--- config.mk ---
export PLATFORM = ihp-sg13g2
export DESIGN_NAME = rv32i_hazard_scoreboard
export DESIGN_NICKNAME = d
export VERILOG_FILES = /design/src/rtl/rv32i_hazard_scoreboard.sv
export SDC_FILE = /design/constraint.sdc
export NUM_CORES = 1
export LEC_CHECK = 0
export ABC_AREA = 1
export BUFFER_PORTS_ARGS = -buffer_cell sg13g2_buf_1
export CORE_MARGIN = 20
export CORE_UTILIZATION = 60
export DETAILED_ROUTE_END_ITERATION = 10
export PLACE_DENSITY = 0.82
export SLEW_MARGIN = 40
export SYNTH_ARGS = -nofsm -noshare
export SYNTH_HDL_FRONTEND = slang
export SYNTH_SLANG_ARGS = --single-unit
--- constraint.sdc ---
create_clock -name clk -period 2 [get_ports clk]
set_clock_uncertainty 0.1 [all_clocks]
set_input_delay 0.2 -clock clk [delete_from_list [all_inputs] [get_ports clk]]
set_output_delay 0.2 -clock clk [all_outputs]
set_load 0.03 [all_outputs]
--- src/rtl/rv32i_hazard_scoreboard.sv ---
// Per-register countdown scoreboard generating stall/bubble/flush/freeze for the RV32I pipeline.
// Optional performance counters are built in when HAZARD_PERF_CNT_EN is defined.
module rv32i_hazard_scoreboard #(
  parameter int NREG    = 32,
  parameter int RIDX_W  = 5,
  parameter int LAT_W   = 3,
  parameter int MAX_LAT = 4
) (
  input  logic              clk,
  input  logic              reset,
  input  logic              id_valid,
  input  logic [RIDX_W-1:0] id_rs1,
  input  logic [RIDX_W-1:0] id_rs2,
  input  logic              id_use_rs1,
  input  logic              id_use_rs2,
  input  logic [RIDX_W-1:0] id_rd,
  input  logic              id_reg_write,
  input  logic [LAT_W-1:0]  id_lat,
  input  logic              ex_redirect,
  input  logic              mem_req,
  input  logic              mem_ack,
  output logic              stall_if,
  output logic              stall_id,
  output logic              bubble_ex,
  output logic              flush_id,
  output logic              flush_ex,
  output logic              freeze,
  output logic              issue_fire,
  output logic              busy
`ifdef HAZARD_PERF_CNT_EN
  ,
  output logic [31:0]       perf_stall_cycles,
  output logic [31:0]       perf_flushes,
  output logic [31:0]       perf_freeze_cycles
`endif
);

  logic [LAT_W-1:0] cnt [NREG];
  logic [LAT_W-1:0] eff_lat;
  logic             hazard;
  logic             rs1_pending;
  logic             rs2_pending;
  logic             load_en;

  // A count of 1 means the result is already forwardable, so only >1 stalls.
  assign rs1_pending = id_use_rs1 && (id_rs1 != '0) && (cnt[id_rs1] > LAT_W'(1));
  assign rs2_pending = id_use_rs2 && (id_rs2 != '0) && (cnt[id_rs2] > LAT_W'(1));
  assign hazard      = id_valid && (rs1_pending || rs2_pending);

  assign freeze     = mem_req && !mem_ack;
  assign flush_id   = !freeze && ex_redirect;
  assign flush_ex   = !freeze && ex_redirect;
  assign bubble_ex  = !freeze && !ex_redirect && hazard;
  assign stall_if   = freeze || bubble_ex;
  assign stall_id   = freeze || bubble_ex;
  assign issue_fire = id_valid && !hazard && !ex_redirect && !freeze;
  assign load_en    = issue_fire && id_reg_write && (id_rd != '0);

  always_comb begin
    eff_lat = id_lat;
    if (id_lat == '0)
      eff_lat = LAT_W'(1);
    else if (id_lat > LAT_W'(MAX_LAT))
      eff_lat = LAT_W'(MAX_LAT);
  end

  always_ff @(posedge clk or negedge reset) begin
    if (!reset) begin
      for (int r = 0; r < NREG; r++)
        cnt[r] <= '0;
    end else if (!freeze) begin
      cnt[0] <= '0;
      for (int r = 1; r < NREG; r++) begin
        if (load_en && (id_rd == RIDX_W'(r)))
          cnt[r] <= eff_lat;
        else if (cnt[r] != '0)
          cnt[r] <= cnt[r] - LAT_W'(1);
      end
    end
  end

  always_comb begin
    busy = 1'b0;
    for (int r = 1; r < NREG; r++)
      busy = busy | (cnt[r] != '0);
  end

`ifdef HAZARD_PERF_CNT_EN
  // Saturating event counters; they never wrap back to zero.
  always_ff @(posedge clk or negedge reset) begin
    if (!reset) begin
      perf_stall_cycles  <= '0;
      perf_flushes       <= '0;
      perf_freeze_cycles <= '0;
    end else begin
      if (bubble_ex && (perf_stall_cycles != '1))
        perf_stall_cycles <= perf_stall_cycles + 32'd1;
      if (flush_ex && (perf_flushes != '1))
        perf_flushes <= perf_flushes + 32'd1;
      if (freeze && (perf_freeze_cycles != '1))
        perf_freeze_cycles <= perf_freeze_cycles + 32'd1;
    end
  end
`endif

endmodule

==> reports/metrics.csv, run 1 <==
stage;metric;value;unit
synthesis;yosysSeqAreaShare;34.8;%
finish;largest_register;cnt;
placement;place_area;13800;µm²
clock_tree;hold_buffers;0;
finish;drive_gt1_share;16.1;%
critical_path;r2r_setup_slack;0.07;ns
clock_tree;clk_path_buf_depth;2;
synthesis;syn_avg_cell_area;12.0;µm²
critical_path;start_kind;flop;
finish;n_antenna_cell;0;
synthesis;synthMostInstantiatedCell;nand2_1;
pwr;p_total;0.00899;W
clock_tree;root_buffer;buf_8;
clock_tree;cts_tree;built;
min_path;hold_class;primary input to async pin;
floorplanning;die_w;188;µm
global_routing;grt_pass1_wl;43800;µm
synthesis;synth_seq_cells;93;
global_routing;antenna_found_initial;0;
route;routedWlPerCell;22.7;µm
synthesis;synthTopCellsByCount;nand2_1, nor2_1, a21oi_1, dfrbpq_1, inv_1;
finish;top_regs;cnt x93;
clock_tree;cts_sinks;93;
placement;port_buffers;34;
synthesis;yosys.area.top_type;dfrbpq_1;
sta;worst_pin_slew;0.428;ns
critical_path;path_max_fanout;5;
finish;final_area;15000;µm²
route;first_pass_iters;4;
route;via_per_inst;6.05;
floorplanning;io_pins;35;
sta;drv_slew;0;
finish;largest_reg_flops;93;
sta;period_share;96.7;%
synthesis;syn_area;13100;µm²
synthesis;ys.flop_type;dfrbpq_1;
clock_tree;htreeDepth;4;
clock_tree;numCtsBuffers;17;
critical_path;cp.required;2.09;ns
global_routing;grt_start_max_net_pins;17;
floorplanning;dieArea;35200;µm²
clock_tree;cts.clk_slew.worst_paths;0.03;ns
synthesis;synth_area_leaders;dfrbpq_1, nand2_1, nor2_1, a21oi_1, o21ai_1;
sta;post-route-min-period;1.93;ns
sta;slew_headroom;82.9;%
floorplanning;initial_utilization;61.8;%
floorplanning;n_tap_cell;0;
global_routing;grt_pass1_vias;6935;
synthesis;synth_cell_types;29;
sta;drv_fanout;1;
critical_path;crit_path_end_kind;flop;
global_routing;grt_overflow;0;
placement;gp_congestion;0.510;
critical_path;worstPathArrival;2.02;ns
finish;multi_input_area;7560;µm²
finish;regArea;4610;µm²
floorplanning;fp.dieH;188;µm
synthesis;ys_warn_count;1;
route;totalWireLength;28400;µm
route;drc_errors;0;
finish;fillers;1087;
finish;area_delta_synth_final;14.8;%
route;vias;7552;
sta;hold_violations;0;
placement;hpwlAfterDp;21800;µm
sta;clock.fmax;517;MHz
pwr;p_per_area;599;nW/µm²
clock_tree;clkLatencyLatePin;0.31;ns
route;drt_iter0_drc;505;
critical_path;worstSetupPathType;flop to flop;
sta;rsz0062_at_grt;yes;
floorplanning;placementRows;38;
pwr;p_leak;465;nW
floorplanning;coreArea;21200;µm²
global_routing;grt_use_total;10.6;%
synthesis;synth.top_cell.area_share;34.8;%
sta;hold_slack;0.0838;ns
route;detail-route-antenna-nets;0;
pwr;ir_worst_vdd;14.2;mV
sta;setup_viol;0;
synthesis;synth_fp_nets;1119;
synthesis;syn_inst;1092;
finish;nets;1275;
flow_run;drv_cap;0;
outcome;violations;fanout limit;
outcome;status;complete, but fails checks;
-- critical path, stage by stage, from the launching register on --
cell and delay (ns):
dfrbpq_1 0.18, nor2_2 0.08, buf_2 0.10, nor2_2 0.04, nor2_2 0.05, nand2_2 0.06, nand2_1 0.05, nand2_1 0.06
nand2_1 0.04, nand3_1 0.07, nand3_1 0.07, buf_1 0.07, buf_1 0.06, nand3_1 0.11, nor2b_2 0.12, nand3_1 0.17
buf_2 0.14, o21ai_1 0.10, nand2_1 0.08, nand2_1 0.04
-- placed cells by master (no fill, tap or decap) --
| cell type | netlist | layout |
|---|---|---|
| o21ai_1 | 60 | 60 |
| inv_2 | 4 | 8 |
| buf_1 | 31 | 153 |
| nor3_1 | 20 | 19 |
| a21oi_1 | 106 | 105 |
| xor2_1 | 11 | 11 |
| and2_1 | 12 | 12 |
| inv_1 | 83 | 82 |
| dfrbpq_1 | 93 | 65 |
| nand3_1 | 39 | 39 |
| buf_8 | 4 | 5 |
| nand2_2 | 34 | 38 |
| nor4_2 | 0 | 1 |
| buf_4 | 4 | 8 |
| buf_2 | 3 | 16 |
| nor4_1 | 4 | 3 |
| nand2_1 | 265 | 261 |
| nor2b_2 | 1 | 2 |
| xnor2_1 | 20 | 20 |
| a22oi_1 | 3 | 3 |
| nor2_2 | 15 | 42 |
| nor2_1 | 200 | 173 |
| nor2b_1 | 18 | 17 |
| inv_8 | 2 | 2 |
| nor3_2 | 9 | 10 |
| inv_4 | 4 | 4 |
| a21oi_2 | 19 | 20 |
| nand4_1 | 7 | 7 |
| nand2b_1 | 18 | 18 |
| dfrbpq_2 | 0 | 28 |
| buf_16 | 3 | 17 |
-- final timing paths --
kind | from | depth (start not counted) | to
setup / recovery | cnt[64] | 19 | cnt[19]
hold / removal | reset | 1 | cnt[31]
setup reg to reg | cnt[64] | 19 | cnt[19]
hold reg to reg | cnt[41] | 2 | cnt[41]
max in group asynchronous | reset | 3 | cnt[56]
min in group clk | id_lat[2] | 5 | cnt[29]
-- power breakdown --
part / internal [W] / switching (W) / total, W
clock: 0.00120 / 0.000579 / 0.00178
sequential: 0.00369 / 0.000581 / 0.00427
combinational: 0.00128 / 0.00166 / 0.00294
total: 0.00617 / 0.00282 / 0.00899
-- cells by family after synthesis --
kind of cell,count (synthesis),synth area share (%)
simple gates,642,39.4
compound gates,188,13.9
buf+inv,138,8.42
flops,93,34.8
xor+xnor,31,3.44
-- layout make-up --
class | instances | area share, %
flip-flops and latches | 93 | 30.7
clock inverters | 3 | 0.109
multi-input cells | 861 | 50.4
repair buffers | 182 | 10.1
clock buffers | 17 | 4.99
inverters | 93 | 3.78
-- per-layer routing --
layer | vias up | routed length [µm] | share of wire (%) | global-route usage (%)
Metal5 | - | 16 | 0.056 | 0
Metal4 | 4 | 2020 | 7.1 | 0.555
Metal3 | 313 | 12000 | 42 | 16.1
Metal2 | 3383 | 14400 | 51 | 26.9
Metal1 | 3852 | - | - | -
-- what timing repair did --
action                                  4_1_cts  5_1_grt
endpoints found under the setup margin        5       98
pin swaps                                     1       22
gates resized for setup                       9       72
setup buffers                                 3       25
-- per-stage QoR --
| stage | cells | utilization, % | TNS (ns) | setup slack (ns) |
|---|---|---|---|---|
| finish | 1249 | 70.9 | 0 | 0.0659 |
| global route | 1249 | 70.9 | -0.180 | -0.0432 |
| CTS | 1224 | 69.0 | 0 | 0.00178 |
| floorplan | 1092 | - | 0 | 0.292 |
| detailed placement | 1201 | 65.0 | -10.80 | -0.199 |
| global placement | 1201 | 65.0 | -6.79 | -0.113 |
Note: power is estimated with default switching activity, not from simulation.
==> run 2, diff against run 1 <==
ABC_AREA = default   (was 1)
CTS_BUF_LIST = sg13g2_buf_16   (was default)
PLACE_DENSITY = 0.83   (was 0.82)
==> run 2 against run 1 <==
The flow still finishes with violations (fanout limit). Via count down 6.4%. Hold slack improved by 0.067 ns. Setup slack worse by 0.041 ns. Largest power group unchanged.
==> reports/metrics.csv, run 2 <==
stage;metric;value;unit;change
outcome;status;complete, but fails checks;;
outcome;violations;fanout limit;;
finish;top_regs;cnt x93;;
finish;final_core_util;70.5;%;-0.39 points
sta;worst_pin_slew;0.419;ns;-0.00913 ns
critical_path;worstPathArrival;1.97;ns;-0.05 ns
floorplanning;placementRows;36;;-5.3%
finish;mostFrequentLayoutCells;buf_1, o21ai_1, nor2_1;;
route;first_pass_iters;5;;+1
pwr;ir_worst_vdd;14.5;mV;+1.7%
synthesis;syn_area;11700;µm²;-10%
sta;drv_slew;0;;unchanged
route;routedWlPerCell;31.9;µm;+40%
sta;period_share;98.8;%;+2.1 points
min_path;hold_class;primary input to async pin;;
critical_path;critical_path.slowest_cell;or3_2;;
global_routing;use_metal2;28.8;%;+1.9 points
global_routing;use_metal4;0.452;%;-0.10 points
critical_path;path_cells;nor2_2 > mux4_1 > nor2_1 > a221oi_1 > a221oi_1 > buf_8 > buf_4 > or3_2 > buf_1 > nor2_1 > mux2_1;;
critical_path;cp_slowest_stage_delay;0.27;ns;+0.09 ns
critical_path;cp.required;2.00;ns;-0.09 ns
finish;n_antenna_cell;0;;unchanged
critical_path;crit_path_end_kind;flop;;
clock_tree;numCtsBuffers;17;;unchanged
sta;drv_fanout;1;;unchanged
global_routing;grt_util_metal3;20.2;%;+4.1 points
sta;setup_ws;0.0248;ns;-0.0411 ns
synthesis;synth_area_leaders;dfrbpq_1, o21ai_1, nor2_1, a22oi_1, mux2_1;;
floorplanning;fp.dieH;180;µm;-4.1%
sta;post-route-min-period;1.98;ns;+0.0411 ns
global_routing;antenna_found_initial;0;;unchanged
critical_path;start_kind;flop;;
sta;clock.fmax;506;MHz;-2.1%
route;totalWireLength;29400;µm;+3.6%
flow_run;drv_cap;0;;unchanged
sta;rsz0062_at_grt;yes;;
placement;port_buffers;34;;unchanged
floorplanning;die_w;180;µm;-4.1%
global_routing;grt_busiest_layer;Metal2;;
synthesis;synth_cell_types;37;;+28%
global_routing;grt_overflow;0;;unchanged
finish;area_delta_synth_final;14.2;%;
clock_tree;cts_sinks;93;;unchanged
pwr;p_per_area;349;nW/µm²;-42%
critical_path;worstSetupPathType;flop to flop;;
route;vias;7065;;-6.4%
synthesis;yosysSeqAreaShare;38.8;%;+4.0 points
synthesis;synthMostInstantiatedCell;o21ai_1;;
synthesis;yosys.area.top_type;dfrbpq_1;;
route;drc_errors;0;;unchanged
synthesis;synth_seq_cells;93;;unchanged
critical_path;path_max_fanout;7;;+2
sta;hold_violations;0;;unchanged
route;drt_iter0_drc;678;;+34%
global_routing;grt_start_max_net_pins;17;;unchanged
global_routing;grt_use_total;12.1;%;+1.6 points
placement;dpl_worst_slack;-0.00515;ns;+0.194 ns
clock_tree;htreeDepth;4;;unchanged
finish;drive_gt1_share;13.7;%;-2.4 points
finish;largest_reg_flops;93;;unchanged
sta;setup_viol;0;;unchanged
floorplanning;io_pins;35;;unchanged
pwr;p_leak;448;nW;-3.7%
global_routing;grt_pass1_vias;6474;;-6.6%
synthesis;syn_avg_cell_area;14.9;µm²;+24%
floorplanning;dieArea;32400;µm²;-8.1%
clock_tree;cts.clk_slew.worst_paths;0.03;ns;about the same
floorplanning;n_tap_cell;0;;unchanged
sta;final.setup.tns;0;ns;unchanged
synthesis;ys.flop_type;dfrbpq_1;;
clock_tree;hold_buffers;0;;unchanged
global_routing;grt_pass1_wl;44300;µm;+1.2%
clock_tree;root_buffer;buf_16;;
floorplanning;coreArea;19000;µm²;-10%
synthesis;synth.top_cell.area_share;38.8;%;+4.0 points
finish;largest_register;cnt;;
synthesis;ys_warn_count;1;;unchanged
synthesis;synth_fp_nets;816;;-27%
route;via_per_inst;7.65;;+27%
clock_tree;clkLatencyLatePin;0.22;ns;-0.09 ns
clock_tree;clk_path_buf_depth;2;;unchanged
finish;final_common_cell;buf_1;;
floorplanning;initial_utilization;61.8;%;about the same
finish;nets;949;;-26%
placement;hpwlAfterDp;22400;µm;+2.7%
clock_tree;cts_tree;built;;
synthesis;syn_inst;789;;-28%
synthesis;synthTopCellsByCount;o21ai_1, nor2_1, dfrbpq_1, nand2_1, a22oi_1;;
route;detail-route-antenna-nets;0;;unchanged
placement;gp_congestion;0.530;;+4.0%
sta;slew_headroom;83.3;%;+0.36 points
[run 2: changes by cell type after synthesis, moves of 12 or more]
cell     delta
nand2_1   -208
nor2_1     -98
inv_1      -73
a21oi_1    -68
o21ai_1    +52
a22oi_1    +50
nand2_2    -33
mux2_1     +26
xnor2_1    -20
a21oi_2    -19
or3_1      +19
a21o_1     +14
nand3_1    +12
nor3_1     +12
[run 2: cells by family (layout without fill, tap and decap cells)]
family	after synthesis	after routing	synth area share, %
buf+inv	75	209	7.67
compound gates	226	226	19.1
simple gates	360	360	27.5
mux	35	35	6.94
flops	93	93	38.8
[run 2: what timing repair did]
item,in CTS,in global routing
setup buffers,5,30
pin swaps,6,17
resized for setup,32,47
setup endpoints to repair,14,72
[run 2: path summary, 6_finish.rpt]
check,from,end,cells past startpoint,slack (ns)
worst min-delay path,reset,cnt[58],1,0.15
worst max register to register,cnt[31],cnt[67],11,0.02
max in group asynchronous,reset,cnt[63],3,1.04
worst max-delay path,cnt[31],cnt[67],11,0.02
worst min register to register,cnt[77],cnt[77],2,0.23
min in group clk,id_rd[2],cnt[81],4,0.23
[run 2: metal layers]
layer	up-vias	routed length, µm	share of wire [%]
Metal5	-	219	0.74
Metal4	26	2780	9.4
Metal1	3221	-	-
Metal3	507	13500	46
Metal2	3311	12900	44
[run 2: area by class of cell]
type / instances / area [µm²]
Clock inverter: 3 / 16.3
Timing Repair Buffer: 177 / 1530
Multi-Input combinational cell: 621 / 6400
Fill cell: 860 / 5600
Clock buffer: 17 / 771
Sequential cell: 93 / 4620
Inverter: 12 / 72.6
[run 2: power by group]
group | switching [W] | internal [W] | total, W
combinational | 0.000214 | 0.000124 | 0.000339
clock | 0.000578 | 0.00123 | 0.00181
sequential | 0.00000620 | 0.00253 | 0.00254
[run 2: stage by stage]
stage          instances  total power [W]  instance area [µm²]  hold slack (ns)
6_report             923          0.00468                13400            0.151
3_5_place_dp         868          0.00287                12100            0.227
3_3_place_gp         868          0.00285                12100            0.205
2_1_floorplan        789          0.00276                11700            0.190
4_1_cts              893          0.00466                13000            0.133
5_1_grt              923          0.00478                13400            0.120
[run 2: worst max-delay path: cells and delay by family, from the launching register on]
kind | cells | cell delay (ns)
AO/OA/AOI/OAI | 2 | 0.23
buffers and inverters | 3 | 0.32
AND/OR/NAND/NOR | 4 | 0.58
flip-flops | 1 | 0.22
multiplexers | 2 | 0.40
